### src/rtl/stopwatch_pkg.sv
// Shared types, state encoding and BCD helpers for the stopwatch core.
package stopwatch_pkg;

    typedef enum logic [1:0] {
        StIdle  = 2'b00,
        StRun   = 2'b01,
        StSplit = 2'b10,
        StStop  = 2'b11
    } sw_state_e;

    typedef logic [3:0]  bcd_digit_t;
    typedef logic [31:0] time_bcd_t;

    localparam logic [7:0] Lim59 = 8'h59;
    localparam logic [7:0] Lim99 = 8'h99;

    // Increment a two-digit BCD value, wrapping to 00 after lim; bit 8 is the carry.
    function automatic logic [8:0] bcd2_inc(input logic [7:0] v, input logic [7:0] lim);
        bcd_digit_t hi;
        bcd_digit_t lo;
        hi = v[7:4];
        lo = v[3:0];
        if (v == lim) begin
            return 9'h100;
        end else if (lo == 4'd9) begin
            return {1'b0, hi + 4'd1, 4'd0};
        end else begin
            return {1'b0, hi, lo + 4'd1};
        end
    endfunction

endpackage

### src/rtl/stopwatch_core_bcd_time_counter.sv
// Tick prescaler feeding a cent/sec/min/hr BCD cascade with a wrap pulse at the top.
module bcd_time_counter
    import stopwatch_pkg::*;
#(
    parameter int unsigned TICKS_PER_CENT = 10,
    parameter int unsigned HR_MAX         = 99
) (
    input  logic        clk_i,
    input  logic        rst_ni,
    input  logic        enable_i,
    input  logic        tick_i,
    input  logic        zero_i,
    output logic [31:0] time_o,
    output logic        wrap_o
);

    localparam int unsigned PW = (TICKS_PER_CENT > 1) ? $clog2(TICKS_PER_CENT) : 1;
    localparam logic [PW-1:0] PresMax = PW'(TICKS_PER_CENT - 1);
    localparam logic [7:0] HrMaxBcd = {4'(HR_MAX / 10), 4'(HR_MAX % 10)};

    logic [PW-1:0] pres_q, pres_d;
    time_bcd_t     time_q, time_d;
    logic          cent_step;
    logic [8:0]    cent_n, sec_n, min_n, hr_n;

    always_comb begin
        cent_step = enable_i && tick_i && (pres_q == PresMax);
        pres_d    = pres_q;
        if (enable_i && tick_i) begin
            pres_d = cent_step ? '0 : pres_q + 1'b1;
        end
        cent_n = bcd2_inc(time_q[7:0], Lim99);
        sec_n  = bcd2_inc(time_q[15:8], Lim59);
        min_n  = bcd2_inc(time_q[23:16], Lim59);
        hr_n   = bcd2_inc(time_q[31:24], HrMaxBcd);
        time_d = time_q;
        wrap_o = 1'b0;
        if (cent_step) begin
            time_d[7:0] = cent_n[7:0];
            if (cent_n[8]) begin
                time_d[15:8] = sec_n[7:0];
                if (sec_n[8]) begin
                    time_d[23:16] = min_n[7:0];
                    if (min_n[8]) begin
                        time_d[31:24] = hr_n[7:0];
                        wrap_o        = hr_n[8];
                    end
                end
            end
        end
    end

    always_ff @(posedge clk_i or negedge rst_ni) begin
        if (!rst_ni) begin
            pres_q <= '0;
            time_q <= '0;
        end else if (zero_i) begin
            pres_q <= '0;
            time_q <= '0;
        end else begin
            pres_q <= pres_d;
            if (cent_step) begin
                time_q <= time_d;
            end
        end
    end

    assign time_o = time_q;

endmodule

### src/rtl/stopwatch_core.sv
// Stopwatch top: button edge detection, control FSM, circular lap buffer and display mux.
module stopwatch_core
    import stopwatch_pkg::*;
#(
    parameter int unsigned LAP_DEPTH      = 4,
    parameter int unsigned TICKS_PER_CENT = 10,
    parameter int unsigned HR_MAX         = 99
) (
    input  logic                        clk_i,
    input  logic                        rst_ni,
    input  logic                        tick_i,
    input  logic                        start_i,
    input  logic                        stop_i,
    input  logic                        split_i,
    input  logic                        clear_i,
    input  logic                        recall_i,
    output logic [31:0]                 disp_bcd_o,
    output logic [1:0]                  state_o,
    output logic [$clog2(LAP_DEPTH):0]  lap_cnt_o,
    output logic [$clog2(LAP_DEPTH):0]  recall_idx_o,
    output logic                        ovf_o
);

    localparam int unsigned PtrW = $clog2(LAP_DEPTH);
    localparam int unsigned CntW = PtrW + 1;
    localparam logic [CntW-1:0] LapFull = CntW'(LAP_DEPTH);

    // Bit order: 0 stop, 1 split, 2 start, 3 clear, 4 recall (priority high to low).
    logic [4:0]      btn, sync1_q, sync2_q, prev_q, evt;
    logic [1:0]      arm_q;
    logic            ev_stop, ev_split, ev_start, ev_clear, ev_recall;
    sw_state_e       state_q, state_d;
    logic            push, clr, rec_step, rec_zero;
    time_bcd_t       live_time, frozen_q, disp_q, disp_d;
    time_bcd_t       lap_mem [LAP_DEPTH];
    logic [PtrW-1:0] wr_ptr_q, oldest, rd_ptr;
    logic [CntW-1:0] lap_cnt_q, recall_idx_q;
    logic            ovf_q, wrap;

    assign btn = {recall_i, clear_i, start_i, split_i, stop_i};

    // Edges are masked until the history flops hold samples taken after reset release,
    // so a button held across reset is not seen as a new press.
    assign evt = (arm_q == 2'd3) ? (sync2_q & ~prev_q) : '0;

    assign ev_stop   = evt[0];
    assign ev_split  = evt[1] & ~evt[0];
    assign ev_start  = evt[2] & ~|evt[1:0];
    assign ev_clear  = evt[3] & ~|evt[2:0];
    assign ev_recall = evt[4] & ~|evt[3:0];

    always_ff @(posedge clk_i or negedge rst_ni) begin
        if (!rst_ni) begin
            sync1_q <= '0;
            sync2_q <= '0;
            prev_q  <= '0;
            arm_q   <= '0;
        end else begin
            sync1_q <= btn;
            sync2_q <= sync1_q;
            prev_q  <= sync2_q;
            if (arm_q != 2'd3) begin
                arm_q <= arm_q + 2'd1;
            end
        end
    end

    always_comb begin
        state_d  = state_q;
        push     = 1'b0;
        clr      = 1'b0;
        rec_step = 1'b0;
        rec_zero = 1'b0;
        unique case (state_q)
            StIdle: begin
                if (ev_start) state_d = StRun;
            end
            StRun: begin
                if (ev_stop) begin
                    state_d = StStop;
                end else if (ev_split) begin
                    state_d = StSplit;
                    push    = 1'b1;
                end
            end
            StSplit: begin
                if (ev_stop) state_d = StStop;
                else if (ev_split) state_d = StRun;
            end
            StStop: begin
                if (ev_start) begin
                    state_d  = StRun;
                    rec_zero = 1'b1;
                end else if (ev_clear) begin
                    state_d = StIdle;
                    clr     = 1'b1;
                end else if (ev_recall && lap_cnt_q != '0) begin
                    rec_step = 1'b1;
                end
            end
            default: state_d = StIdle;
        endcase
    end

    bcd_time_counter #(
        .TICKS_PER_CENT (TICKS_PER_CENT),
        .HR_MAX         (HR_MAX)
    ) u_counter (
        .clk_i    (clk_i),
        .rst_ni   (rst_ni),
        .enable_i ((state_q == StRun) || (state_q == StSplit)),
        .tick_i   (tick_i),
        .zero_i   (clr),
        .time_o   (live_time),
        .wrap_o   (wrap)
    );

    always_ff @(posedge clk_i) begin
        if (push) begin
            lap_mem[wr_ptr_q] <= live_time;
        end
    end

    // Once the buffer has wrapped, the oldest entry sits at the write pointer.
    assign oldest = (lap_cnt_q == LapFull) ? wr_ptr_q : '0;
    assign rd_ptr = oldest + PtrW'(recall_idx_q - 1'b1);

    always_comb begin
        disp_d = live_time;
        if (state_q == StSplit) begin
            disp_d = frozen_q;
        end else if (state_q == StStop && recall_idx_q != '0) begin
            disp_d = lap_mem[rd_ptr];
        end
    end

    always_ff @(posedge clk_i or negedge rst_ni) begin
        if (!rst_ni) begin
            state_q      <= StIdle;
            disp_q       <= '0;
            frozen_q     <= '0;
            wr_ptr_q     <= '0;
            lap_cnt_q    <= '0;
            recall_idx_q <= '0;
            ovf_q        <= 1'b0;
        end else begin
            state_q <= state_d;
            disp_q  <= disp_d;
            if (clr) begin
                wr_ptr_q     <= '0;
                lap_cnt_q    <= '0;
                recall_idx_q <= '0;
                ovf_q        <= 1'b0;
            end else begin
                if (push) begin
                    frozen_q <= live_time;
                    wr_ptr_q <= wr_ptr_q + 1'b1;
                    if (lap_cnt_q != LapFull) begin
                        lap_cnt_q <= lap_cnt_q + 1'b1;
                    end
                end
                if (rec_zero) begin
                    recall_idx_q <= '0;
                end else if (rec_step) begin
                    recall_idx_q <= (recall_idx_q == lap_cnt_q) ? '0 : recall_idx_q + 1'b1;
                end
                if (wrap) begin
                    ovf_q <= 1'b1;
                end
            end
        end
    end

    assign disp_bcd_o   = disp_q;
    assign state_o      = state_q;
    assign lap_cnt_o    = lap_cnt_q;
    assign recall_idx_o = recall_idx_q;
    assign ovf_o        = ovf_q;

endmodule

### config.mk
export PLATFORM = asap7
export DESIGN_NAME = stopwatch_core
export DESIGN_NICKNAME = d
export VERILOG_FILES = /design/src/rtl/stopwatch_pkg.sv /design/src/rtl/stopwatch_core_bcd_time_counter.sv /design/src/rtl/stopwatch_core.sv
export SDC_FILE = /design/constraint.sdc
export NUM_CORES = 1
export LEC_CHECK = 0
export BUFFER_PORTS_ARGS = -buffer_cell BUFx2_ASAP7_75t_R
export CAP_MARGIN = 20
export CORE_UTILIZATION = 26
export CORNER = TC
export DETAILED_ROUTE_END_ITERATION = 7
export SYNTH_ARGS = -nofsm -noshare
export SYNTH_HDL_FRONTEND = slang
export SYNTH_SLANG_ARGS = --single-unit
### constraint.sdc
# times in ps, capacitances in fF
create_clock -name clk_i -period 305 [get_ports clk_i]
set_clock_uncertainty 15 [all_clocks]
set_input_delay 30.5 -clock clk_i [delete_from_list [all_inputs] [get_ports clk_i]]
set_output_delay 30.5 -clock clk_i [all_outputs]
set_load 2 [all_outputs]
==> summary.md, run 1 <==
| Metric | Value |
|---|---|
| Layout cell share with drive strength beyond 1 | 0.454 |
| Clock slew at reported path FFs | about 21 ps |
| Total power | between 0.005 and 0.006 W |
| Power Dens Cells | approximately 22000 nW/um^2 |
| Top cells by area, synth | DFFASRHQNx1 (27%), DFFHQNx1 (21%), NAND2x1 (11%) |
| Worst-margin pin slew | roughly 210 ps |
| Dpl ws | -24.5 ps |
| Root Buffer | BUFx8 |
| Worst Setup End Kind | register |
| Sw Ratio | 0.337 |
| Post-synth ARST share | 0.500 |
| Chip width | between 20 and 30 um |
| Clock Latency Late Sink | ~88 ps |
| Drt drc | 0 |
| Die H | 28.4 um |
| Ys Warns | 1 |
| Max FO, Critical Path | 5 |
| Gr usage total | 0.0608 |
| CP Class | reg2reg |
| Distinct cells, synth | between 40 and 50 |
| H-tree depth | 1 |
| DRT antenna net count | 0 |
| # port buffers | 48 |
| Num CTS Buffers | 16 |
| Vias in the first global route | 11530 |
| Slew headroom | 0.340 |
| 1st-iter DRT viols | 290 |
| TritonCTS clock tree | built |
| Max_cap viols | 0 |
| # rows | between 90 and 100 |
| Synthesized area per cell | ~0.14 sq um |
| Hold Path Class | in2async |
| P_leak | 222 nW |
| CP arrival | between 300 and 400 ps |
| DRT Pass-1 Iters | 4 |
| Logic pwr share | 0.488 |
| CP bufs+invs | 1 |
| Global-route wire length before repair | 6270 um |
| Setup slack after layout | -33.6 ps |
| Critical path required time | between 300 and 400 ps |
| Post-synthesis sequential area ratio | 0.472 |
| Initial Utilization | 0.263 |
| Peak supply drop | 6.39 mV |
| Drt wl/cell | 2.28 um |
| Placed cell areas | a little over 200 sq um |
| DP HPWL | around 2700 um |
| Power share of the clock group | 0.158 |
| I/O pin total | between 40 and 50 |
| Failing checks | negative setup slack |
| TritonCTS Sinks | 256 |
| Vias | between 10000 and 15000 |
| Area Growth Syn to Fin | 28.4% |
| Mapped Cells | around 1300 |
| Seq pwr share | 0.354 |
| # diodes | 0 |
| Slew Limit Fails | 0 |
| Final setup viols | about 170 |
| CP dominant cell by count | OR5x1 |
| Grt ovf | 0 |
| Critical-path top delay cell | DFFASRHQNx1 |
| # fillers | around 3100 |
| Psw | 0.00172 W |
| Mapped Area | around 180 sq um |
| Crit share post-route | 1.11 |
| Yosys top cell by area | DFFASRHQNx1 |
| Internal power | about 0.0034 W |
| Largest net degree at the start of global routing | 45 |
| Core ar. | 692 sq um |
| Flop and latch count out of synthesis | 256 |
| Die area | ~800 sq um |
| Synth Flop Type | DFFHQNx1 |
| NumNets Final | between 1500 and 2000 |
| Element type at the critical path start | register |
| GP Congestion | around 0.57 |
| Top cell type's share of synthesized area | 0.267 |
| Post-Layout Cell Count | ~1900 |
| Final min period | ~340 ps |
| Max Buffers Root-to-Sink | 3 |
| CP top delay family | simple AND/OR/NAND/NOR gates |
| Hold Vio Cnt, Final | 0 |
| Fmax | 2.95 GHz |
| Final instance area | about 230 sq um |
| Placed cells | 1759 |
| Via density | 6.90 |
| Routed wire length | 4280 um |
| RSZ-0062 raised after global routing | true |
| Worst-path cell chain | INVx4 > OR5x1 > OR4x1 > OA21x2 > OR5x1 > AOI22x1 |
| Status | complete, but fails checks |
| Max incr delay on CP | 79 ps |
==> cells in the mapped netlist, types with 2 or more instances <==
master,number
AO22x1,2
BUFx2,74
XOR2x2,4
AOI211x1,4
NAND3x1,2
BUFx3,18
DFFASRHQNx1,128
AND3x1,33
XNOR2x2,7
OR4x2,2
OR2x2,7
NOR3x1,2
AND4x1,12
DFFHQNx1,128
OR5x1,7
INVx1,147
INVx4,5
OAI21x1,8
OA21x2,172
OR3x1,21
NAND2x1,235
NOR2x1,11
OA211x2,70
AOI22x1,33
BUFx4f,4
BUFx6f,7
AND5x1,2
INVx2,4
AO21x1,35
OA31x2,32
AOI21x1,16
AND2x2,24
OR4x1,11
==> placed cells by master (no fill, tap or decap), types with 4 or more instances in the layout <==
master and instances:
AOI21x1 16, OA21x2 172, AND4x1 8, AOI22x1 33, XOR2x2 4, AND2x2 22, INVx2 7, BUFx12f 39
OR5x1 7, DFFHQNx1 128, BUFx4 6, DFFASRHQNx1 128, AND3x4 4, OR3x1 18, TIEHIx1 128, OA211x2 70
BUFx4f 5, INVx1 144, NAND2x1 177, AOI211x1 4, BUFx2 80, OR3x2 4, OR2x2 7, NAND2x2 58
BUFx8 4, BUFx3 126, BUFx10 4, AO21x1 33, BUFx6f 53, AND3x1 30, BUFx16f 15, OR4x1 11
XNOR2x2 7, OA31x2 32, INVx4 5, AND4x2 4, OAI21x1 8, NOR2x1 11
==> layer usage <==
| metal | wire, um | share of wire | GRT usage |
|---|---|---|---|
| M2 | 1730 | 0.40 | 0.150 |
| M3 | 2120 | 0.50 | 0.125 |
| M4 | 348 | 0.081 | 0.0111 |
| M5 | 78 | 0.018 | 0.00861 |
| M6 | 0 | 0 | 0 |
| M7 | 0 | 0 | 0 |
==> worst paths after layout <==
check / from / end / slack, ps / depth (start not counted)
max: u_counter.time_o[9]$_DFFE_PN0P_ / u_counter.time_o[22]$_DFFE_PN0P_ / -34 / 6
min: rst_ni / disp_bcd_o[21]$_DFF_PN0_ / 5 / 5
max reg2reg: u_counter.time_o[9]$_DFFE_PN0P_ / u_counter.time_o[22]$_DFFE_PN0P_ / -34 / 6
min reg2reg: sync1_q[0]$_DFF_PN0_ / sync2_q[0]$_DFF_PN0_ / 32 / 1
max in group asynchronous: rst_ni / u_counter.time_o[1]$_DFFE_PN0P_ / 171 / 5
min in group clk_i: tick_i / u_counter.pres_q[3]$_DFFE_PN0P_ / 13 / 6
==> what timing repair did <==
| action | 4_1_cts | 5_1_grt |
|---|---|---|
| cloned | 15 | 6 |
| hold buffers | 31 | 0 |
| setup buffers | 25 | 18 |
| pin swaps | 64 | 52 |
| setup endpoints to repair | 201 | 225 |
| resized for setup | 98 | 97 |
| endpoints found under the hold margin | 51 | 0 |
==> registers in the layout (all words and copies together) (netlist names) <==
register          count
lap_mem             128
disp_bcd_o           32
frozen_q             32
u_counter.time_o     32
prev_q                5
sync1_q               5
sync2_q               5
u_counter.pres_q      4
lap_cnt_o             3
recall_idx_o          3
arm_q                 2
state_o               2
wr_ptr_q              2
ovf_o                 1
==> metrics by stage <==
step	utilization	hold WS, ps	setup TNS [ps]
4_1_cts	0.327	6.22	-2042
6_report	0.338	4.60	-2686
5_1_grt	0.338	3.51	-4212
2_1_floorplan	-	-5.66	-2433
3_5_place_dp	0.300	21.0	-2146
3_3_place_gp	0.300	20.9	-1891
==> layout make-up <==
type                       count  area (sq um)  area share
sequential                   256          85.8       0.368
tie                          128          5.60      0.0240
timing repair buffer         308          36.4       0.156
multi-input combinational    758          84.5       0.362
clock inverter                 3         0.467     0.00200
clock buffer                  25          6.42      0.0275
tap                          243          7.09      0.0304
inverter                     156          7.14      0.0306
==> logic make-up after synthesis <==
logic type	synth area share
AOI/OAI and AO/OA	0.248
other	0.000241
DFF	0.472
and+or+nand+nor	0.184
xor gates and xnor gates	0.00971
buffers and inverters	0.0862
==> worst register-to-register path: stages (launching register included) <==
cell         delay [ps]
DFFASRHQNx1          79
INVx4                12
OR5x1                51
OR4x1                55
OA21x2               35
OR5x1                48
AOI22x1              18
==> power groups by stage <==
| stage | sequential [W] | combinational [W] | clock, W |
|---|---|---|---|
| final | 0.00181 | 0.00249 | 0.000806 |
| after global routing | 0.00183 | 0.00259 | 0.000841 |
| after CTS | 0.00180 | 0.00245 | 0.000815 |
| after detailed placement | 0.00182 | 0.00224 | 0 |
| after global placement | 0.00181 | 0.00223 | 0 |
| after floorplan | 0.00179 | 0.00177 | 0 |
No activity file was read; power rests on OpenSTA's default activity.
==> inputs of run 2 (changes only) <==
--- a/config.mk
+++ b/config.mk
@@ -7,7 +7,7 @@
 export LEC_CHECK = 0
 export BUFFER_PORTS_ARGS = -buffer_cell BUFx2_ASAP7_75t_R
 export CAP_MARGIN = 20
-export CORE_UTILIZATION = 26
+export CORE_UTILIZATION = 40
 export CORNER = TC
 export DETAILED_ROUTE_END_ITERATION = 7
 export SYNTH_ARGS = -nofsm -noshare
==> run 2 against run 1 <==
The run still ends with negative setup slack unresolved. Combinational power hardly changed. Largest power group unchanged. Sequential power hardly changed. Total power hardly changed. Count of clock-buffer cells in the layout is 1 lower.
==> summary.md, run 2 (synthesis results as in run 1) <==
| Metric | Value |
|---|---|
| Status | complete, but fails checks |
| Failing checks | negative setup slack |
| Global-route wire length before repair | roughly 6200 um |
| M3 WL | 2150 um |
| Final core utilization | 0.519 |
| Max_cap viols | 0 |
| P_leak | roughly 230 nW |
| Hold Vio Cnt, Final | 0 |
| I/O pin total | 49 |
| DRT antenna net count | 0 |
| Placed cells | between 1500 and 2000 |
| Clock Latency Late Sink | just under 90 ps |
| Crit. Startpoint | state_o[1]$_DFFE_PN0P_ |
| CP bufs+invs | 0 |
| H-tree depth | 1 |
| Power Dens Cells | 21900 nW/um^2 |
| CP arrival | 386 ps |
| Fmax | around 3.0 GHz |
| Num CTS Buffers | 16 |
| Element type at the critical path start | register |
| NumNets Final | approximately 1600 |
| Critical-path top delay cell | DFFASRHQNx1 |
| # port buffers | 48 |
| DP HPWL | 2490 um |
| Logic pwr share | 0.494 |
| Drt wl/cell | 2.42 um |
| Total power | about 0.0051 W |
| Power share of the clock group | 0.147 |
| M4 WL | roughly 430 um |
| Sw Ratio | 0.340 |
| Worst-margin pin slew | between 100 and 150 ps |
| Footprint of the multi-input gates | about 86 sq um |
| Hold Path Class | in2async |
| Setup slack after layout | -32.8 ps |
| Grt ovf | 0 |
| 1st-iter DRT viols | about 240 |
| Max reg flops | between 100 and 150 |
| Die area | between 500 and 600 sq um |
| Max incr delay on CP | approximately 77 ps |
| RSZ-0062 raised after global routing | true |
| Crit share post-route | 1.11 |
| Internal power | 0.00337 W |
| Core ar. | 448 sq um |
| Final instance area | about 230 sq um |
| Area Growth Syn to Fin | 27.9% |
| Initial Utilization | 0.406 |
| Die H | approximately 23 um |
| CP Class | reg2reg |
| Sequential cell area | between 80 and 90 sq um |
| Via density | ~7.3 |
| Largest net degree at the start of global routing | a little under 60 |
| Commonest non-fill, non-tap cell in the layout | OA21x2 |
| Routed wire length | about 4300 um |
| Reg-to-Reg Start | state_o[1]$_DFFE_PN0P_ |
| Wl on M2 | 1670 um |
| Critical path required time | between 300 and 400 ps |
| TritonCTS Sinks | between 200 and 300 |
| Placed cell areas | between 200 and 250 sq um |
| Peak supply drop | between 6 and 7 mV |
| Clock slew at reported path FFs | 19 ps |
| # fillers | between 2000 and 2500 |
| Drt drc | 0 |
| # diodes | 0 |
| DRT Pass-1 Iters | 3 |
| TritonCTS clock tree | built |
| Seq pwr share | 0.359 |
| Slew headroom | 0.557 |
| Max Buffers Root-to-Sink | 3 |
| Worst Setup End Kind | register |
| Gr usage total | 0.0907 |
| Chip width | approximately 23 um |
| Root Buffer | BUFx8 |
| Worst-path cell chain | XOR2x2 > NAND3x1 > OR4x2 > OA21x2 > OR5x1 > AOI22x1 |
| Most frequent cells in the layout | OA21x2 (172), INVx1 (144), NAND2x1 (143) |
| # rows | 78 |
| Final setup viols | ~160 |
| Slew Limit Fails | 0 |
| Psw | ~0.0017 W |
| Final min period | around 340 ps |
| Layout cell share with drive strength beyond 1 | 0.472 |
| CP top delay family | simple AND/OR/NAND/NOR gates |
| Largest register by flop count | lap_mem |
| Post-Layout Cell Count | between 1500 and 2000 |
| Setup_tns | -2397 ps |
| Vias | 12976 |
| Max FO, Critical Path | 5 |
| GP Congestion | between 0.5 and 0.6 |
| Vias in the first global route | 11205 |
run 2: cell types whose count changed in the layout (fill, tap and decap cells not counted), moves of 4 or more:
| cell | change |
|---|---|
| NAND2x1 | -34 |
| NAND2x2 | +34 |
| BUFx3 | -12 |
| BUFx4 | -5 |
| BUFx6f | +4 |
run 2: path summary, 6_finish.rpt:
check                                              endpoint  slack (ps)  cells after the start
max                        u_counter.time_o[22]$_DFFE_PN0P_         -33                      6
min                        u_counter.time_o[12]$_DFFE_PN0P_           5                      5
max reg2reg                u_counter.time_o[22]$_DFFE_PN0P_         -33                      6
min reg2reg                            sync2_q[3]$_DFF_PN0_          32                      1
max in group asynchronous           frozen_q[2]$_DFFE_PN0P_         210                      5
min in group clk_i                     sync1_q[0]$_DFF_PN0_          14                      6
run 2: area by class of cell:
cell class	count	area share
Multi-Input combinational cell	758	0.371
Sequential cell	256	0.369
Timing Repair Buffer	302	0.159
Inverter	156	0.0307
Clock buffer	24	0.0248
Tie cell	128	0.0241
Tap cell	156	0.0196
Clock inverter	4	0.00125
run 2: worst reg2reg max path: stages (launching register included):
cell         delay (ps)
DFFASRHQNx1          77
XOR2x2               50
NAND3x1              17
OR4x2                57
OA21x2               34
OR5x1                47
AOI22x1              19
run 2: what timing repair did:
item / CTS / global route
setup buffers: 27 / 20
gates resized for setup: 158 / 123
gates cloned: 21 / 15
endpoints found under the hold margin: 35 / 1
pin swaps: 45 / 32
hold buffers: 30 / 1
setup endpoints to repair: 210 / 212
run 2: power groups by stage:
stage	clock (W)	sequential, W	combinational [W]
2_1_floorplan	0	0.00179	0.00177
3_3_place_gp	0	0.00181	0.00217
3_5_place_dp	0	0.00181	0.00217
4_1_cts	0.000755	0.00181	0.00237
5_1_grt	0.000784	0.00185	0.00262
6_report	0.000748	0.00183	0.00252
run 2: metrics by stage:
| stage | hold WS (ps) | setup slack, ps |
|---|---|---|
| floorplan | -5.66 | -25.9 |
| global placement | 21.0 | -28.0 |
| detailed placement | 21.0 | -29.7 |
| CTS | 0.610 | -28.4 |
| global route | 4.43 | -35.6 |
| finish | 5.44 | -32.8 |
run 2: layer usage:
layer  track usage  vias to the layer above  share of wire
M1               -                     4791              -
M2           0.226                     7408           0.39
M3           0.188                      713           0.50
M4          0.0160                       64           0.10
M5          0.0110                        0          0.015
M6               0                        0              0
M7               0                        -              0
==> inputs of run 3 (changes only) <==
--- a/config.mk
+++ b/config.mk
@@ -10,6 +10,7 @@
 export CORE_UTILIZATION = 40
 export CORNER = TC
 export DETAILED_ROUTE_END_ITERATION = 7
+export GPL_TIMING_DRIVEN = 0
 export SYNTH_ARGS = -nofsm -noshare
 export SYNTH_HDL_FRONTEND = slang
 export SYNTH_SLANG_ARGS = --single-unit
==> run 3 against run 2 <==
The run still ends with negative setup slack unresolved. Worst hold slack worse by 4.4 ps. Worst setup slack worse by 15 ps. Total power up 5.8%. Sequential power about the same. Count of clock-buffer cells in the layout unchanged. Fmax down 4.3%. Design area up 4.0%. Non-clock buffer count up 25. First-iteration DRC count up 10%. Wire length up 12%. Core utilization up 2.1 points. Global-route usage up 0.99 points. Critical path type unchanged. Critical endpoint is now u_counter.time_o[26]$_DFFE_PN0P_.
==> summary.md, run 3 (synthesis results as in run 1) <==
| Metric | Value |
|---|---|
| Die H | around 23 um |
| Root Buffer | BUFx8 |
| Most frequent cells in the layout | OA21x2 (172), INVx1 (137), DFFASRHQNx1 (128), TIEHIx1 (128), DFFHQNx1 (128) |
| Largest register by flop count | lap_mem |
| Largest net degree at the start of global routing | 51 |
| M4 WL | approximately 420 um |
| Hold Slack | about 1.0 ps |
| Reg-to-Reg Start | u_counter.time_o[6]$_DFFE_PN0P_ |
| Worst-margin pin slew | roughly 190 ps |
| Slew headroom | 0.410 |
| I/O pin total | between 40 and 50 |
| Wl on M2 | roughly 1800 um |
| Hold Path Class | in2async |
| Status | complete, but fails checks |
| Drt wl/cell | approximately 2.7 um |
| TritonCTS clock tree | built |
| Setup slack after layout | -47.8 ps |
| DP HPWL | 2920 um |
| Routed wire length | a little under 5000 um |
| R2R Setup Slk | -48 ps |
| CP Class | reg2reg |
| # rows | 78 |
| Area Growth Syn to Fin | 32.9% |
| Clock slew at reported path FFs | about 17 ps |
| Gr usage total | 0.101 |
| Core ar. | roughly 450 sq um |
| Final setup viols | 230 |
| Hold Vio Cnt, Final | 0 |
| Global-route wire length before repair | between 6000 and 7000 um |
| Fmax | between 2 and 3 GHz |
| RSZ-0062 raised after global routing | true |
| Commonest non-fill, non-tap cell in the layout | OA21x2 |
| Crit share post-route | 1.16 |
| Initial Utilization | 0.406 |
| Slew Limit Fails | 0 |
| Clock Latency Late Sink | approximately 86 ps |
| P_leak | roughly 240 nW |
| # diodes | 0 |
| Max reg flops | between 100 and 150 |
| CP arrival | about 400 ps |
| Element type at the critical path start | register |
| Drt drc | 0 |
| DRT Pass-1 Iters | 4 |
| Max_cap viols | 0 |
| Max Buffers Root-to-Sink | 3 |
| NumNets Final | about 1700 |
| Layout cell share with drive strength beyond 1 | 0.497 |
| Worst Setup End Kind | register |
| Final min period | between 300 and 400 ps |
| 1st-iter DRT viols | between 200 and 300 |
| TritonCTS Sinks | ~260 |
| Total power | about 0.0054 W |
| Crit. Startpoint | u_counter.time_o[6]$_DFFE_PN0P_ |
| Num CTS Buffers | 16 |
| Via density | about 7.3 |
| GP Congestion | about 0.57 |
| Die area | around 540 sq um |
| H-tree depth | 1 |
| Chip width | about 23 um |
| Peak supply drop | a little over 9 mV |
| # port buffers | 48 |
| Critical path required time | 354 ps |
| CP endpoint | u_counter.time_o[26]$_DFFE_PN0P_ |
| Grt ovf | 0 |
| DRT antenna net count | 0 |
| M3 WL | 2480 um |
| Max FO, Critical Path | 6 |
| Vias | 13288 |
| Vias in the first global route | 11313 |
| Power Dens Cells | ~22000 nW/um^2 |
| Failing checks | negative setup slack |
| R2R cell count | 8 |
| Worst R2R End | u_counter.time_o[26]$_DFFE_PN0P_ |
-- run 3: stage by stage --
step                      setup WS [ps]  utilization  cell area, sq um  std cells  setup TNS [ps]
after floorplan                   -25.9            -               189       1402           -2433
after global placement            -73.3        0.439               197       1606           -9971
after detailed placement          -70.9        0.441               197       1608          -10376
after CTS                         -42.5        0.501               225       1739           -5873
after global routing              -51.7        0.539               242       1809           -8326
final                             -47.8        0.539               242       1809           -6829
-- run 3: repair_timing --
item | in CTS | in global routing
hold buffers | 31 | 0
hold endpoints to repair | 48 | 0
pin swaps | 79 | 50
setup endpoints to repair | 235 | 233
resized for setup | 250 | 208
setup buffers | 53 | 64
gates cloned | 20 | 19
-- run 3: cell type report --
type / count / area [sq um]
plain buffers: 96 / 15.6
clock buffers: 24 / 6.56
clock inverters: 4 / 0.292
fillers: 2175 / 206
inverters: 156 / 7.29
multi-input cells: 758 / 87.6
flip-flops and latches: 256 / 85.8
well taps: 156 / 4.55
tie cells: 128 / 5.60
repair buffers: 231 / 28.3
-- run 3: where the power goes --
| group | total (W) | internal (W) | switching [W] |
|---|---|---|---|
| combinational | 0.00276 | 0.00152 | 0.00124 |
| clock | 0.000825 | 0.000459 | 0.000366 |
| sequential | 0.00181 | 0.00156 | 0.000251 |
| total | 0.00540 | 0.00354 | 0.00185 |
-- run 3: layer usage --
metal	part of all wire	vias to the layer above	GRT usage
M7	0	-	0
M6	0	0	0
M5	0.017	0	0.0132
M4	0.088	63	0.0175
M3	0.51	786	0.214
M2	0.38	7597	0.244
M1	-	4842	-
-- run 3: how the worst min path moves through the flow --
stage                     cells after the start  slack (ps)                        to  startpoint
after CTS                                     5         0.3  disp_bcd_o[13]$_DFF_PN0_      rst_ni
after global routing                          5           3  disp_bcd_o[13]$_DFF_PN0_      rst_ni
after floorplan                               0          -6      arm_q[0]$_DFFE_PN0P_      rst_ni
after detailed placement                      1          21      sync1_q[3]$_DFF_PN0_     clear_i
final                                         5           1  disp_bcd_o[13]$_DFF_PN0_      rst_ni
after global placement                        1          21      sync1_q[1]$_DFF_PN0_     split_i
-- run 3: critical path, cell delays in order, from the launching register on --
cell,delay (ps)
DFFASRHQNx1,60
BUFx6f,22
INVx5,8
OR4x1,49
OR4x2,52
BUFx6f,22
OR5x1,49
XNOR2x2,31
AND2x2,19
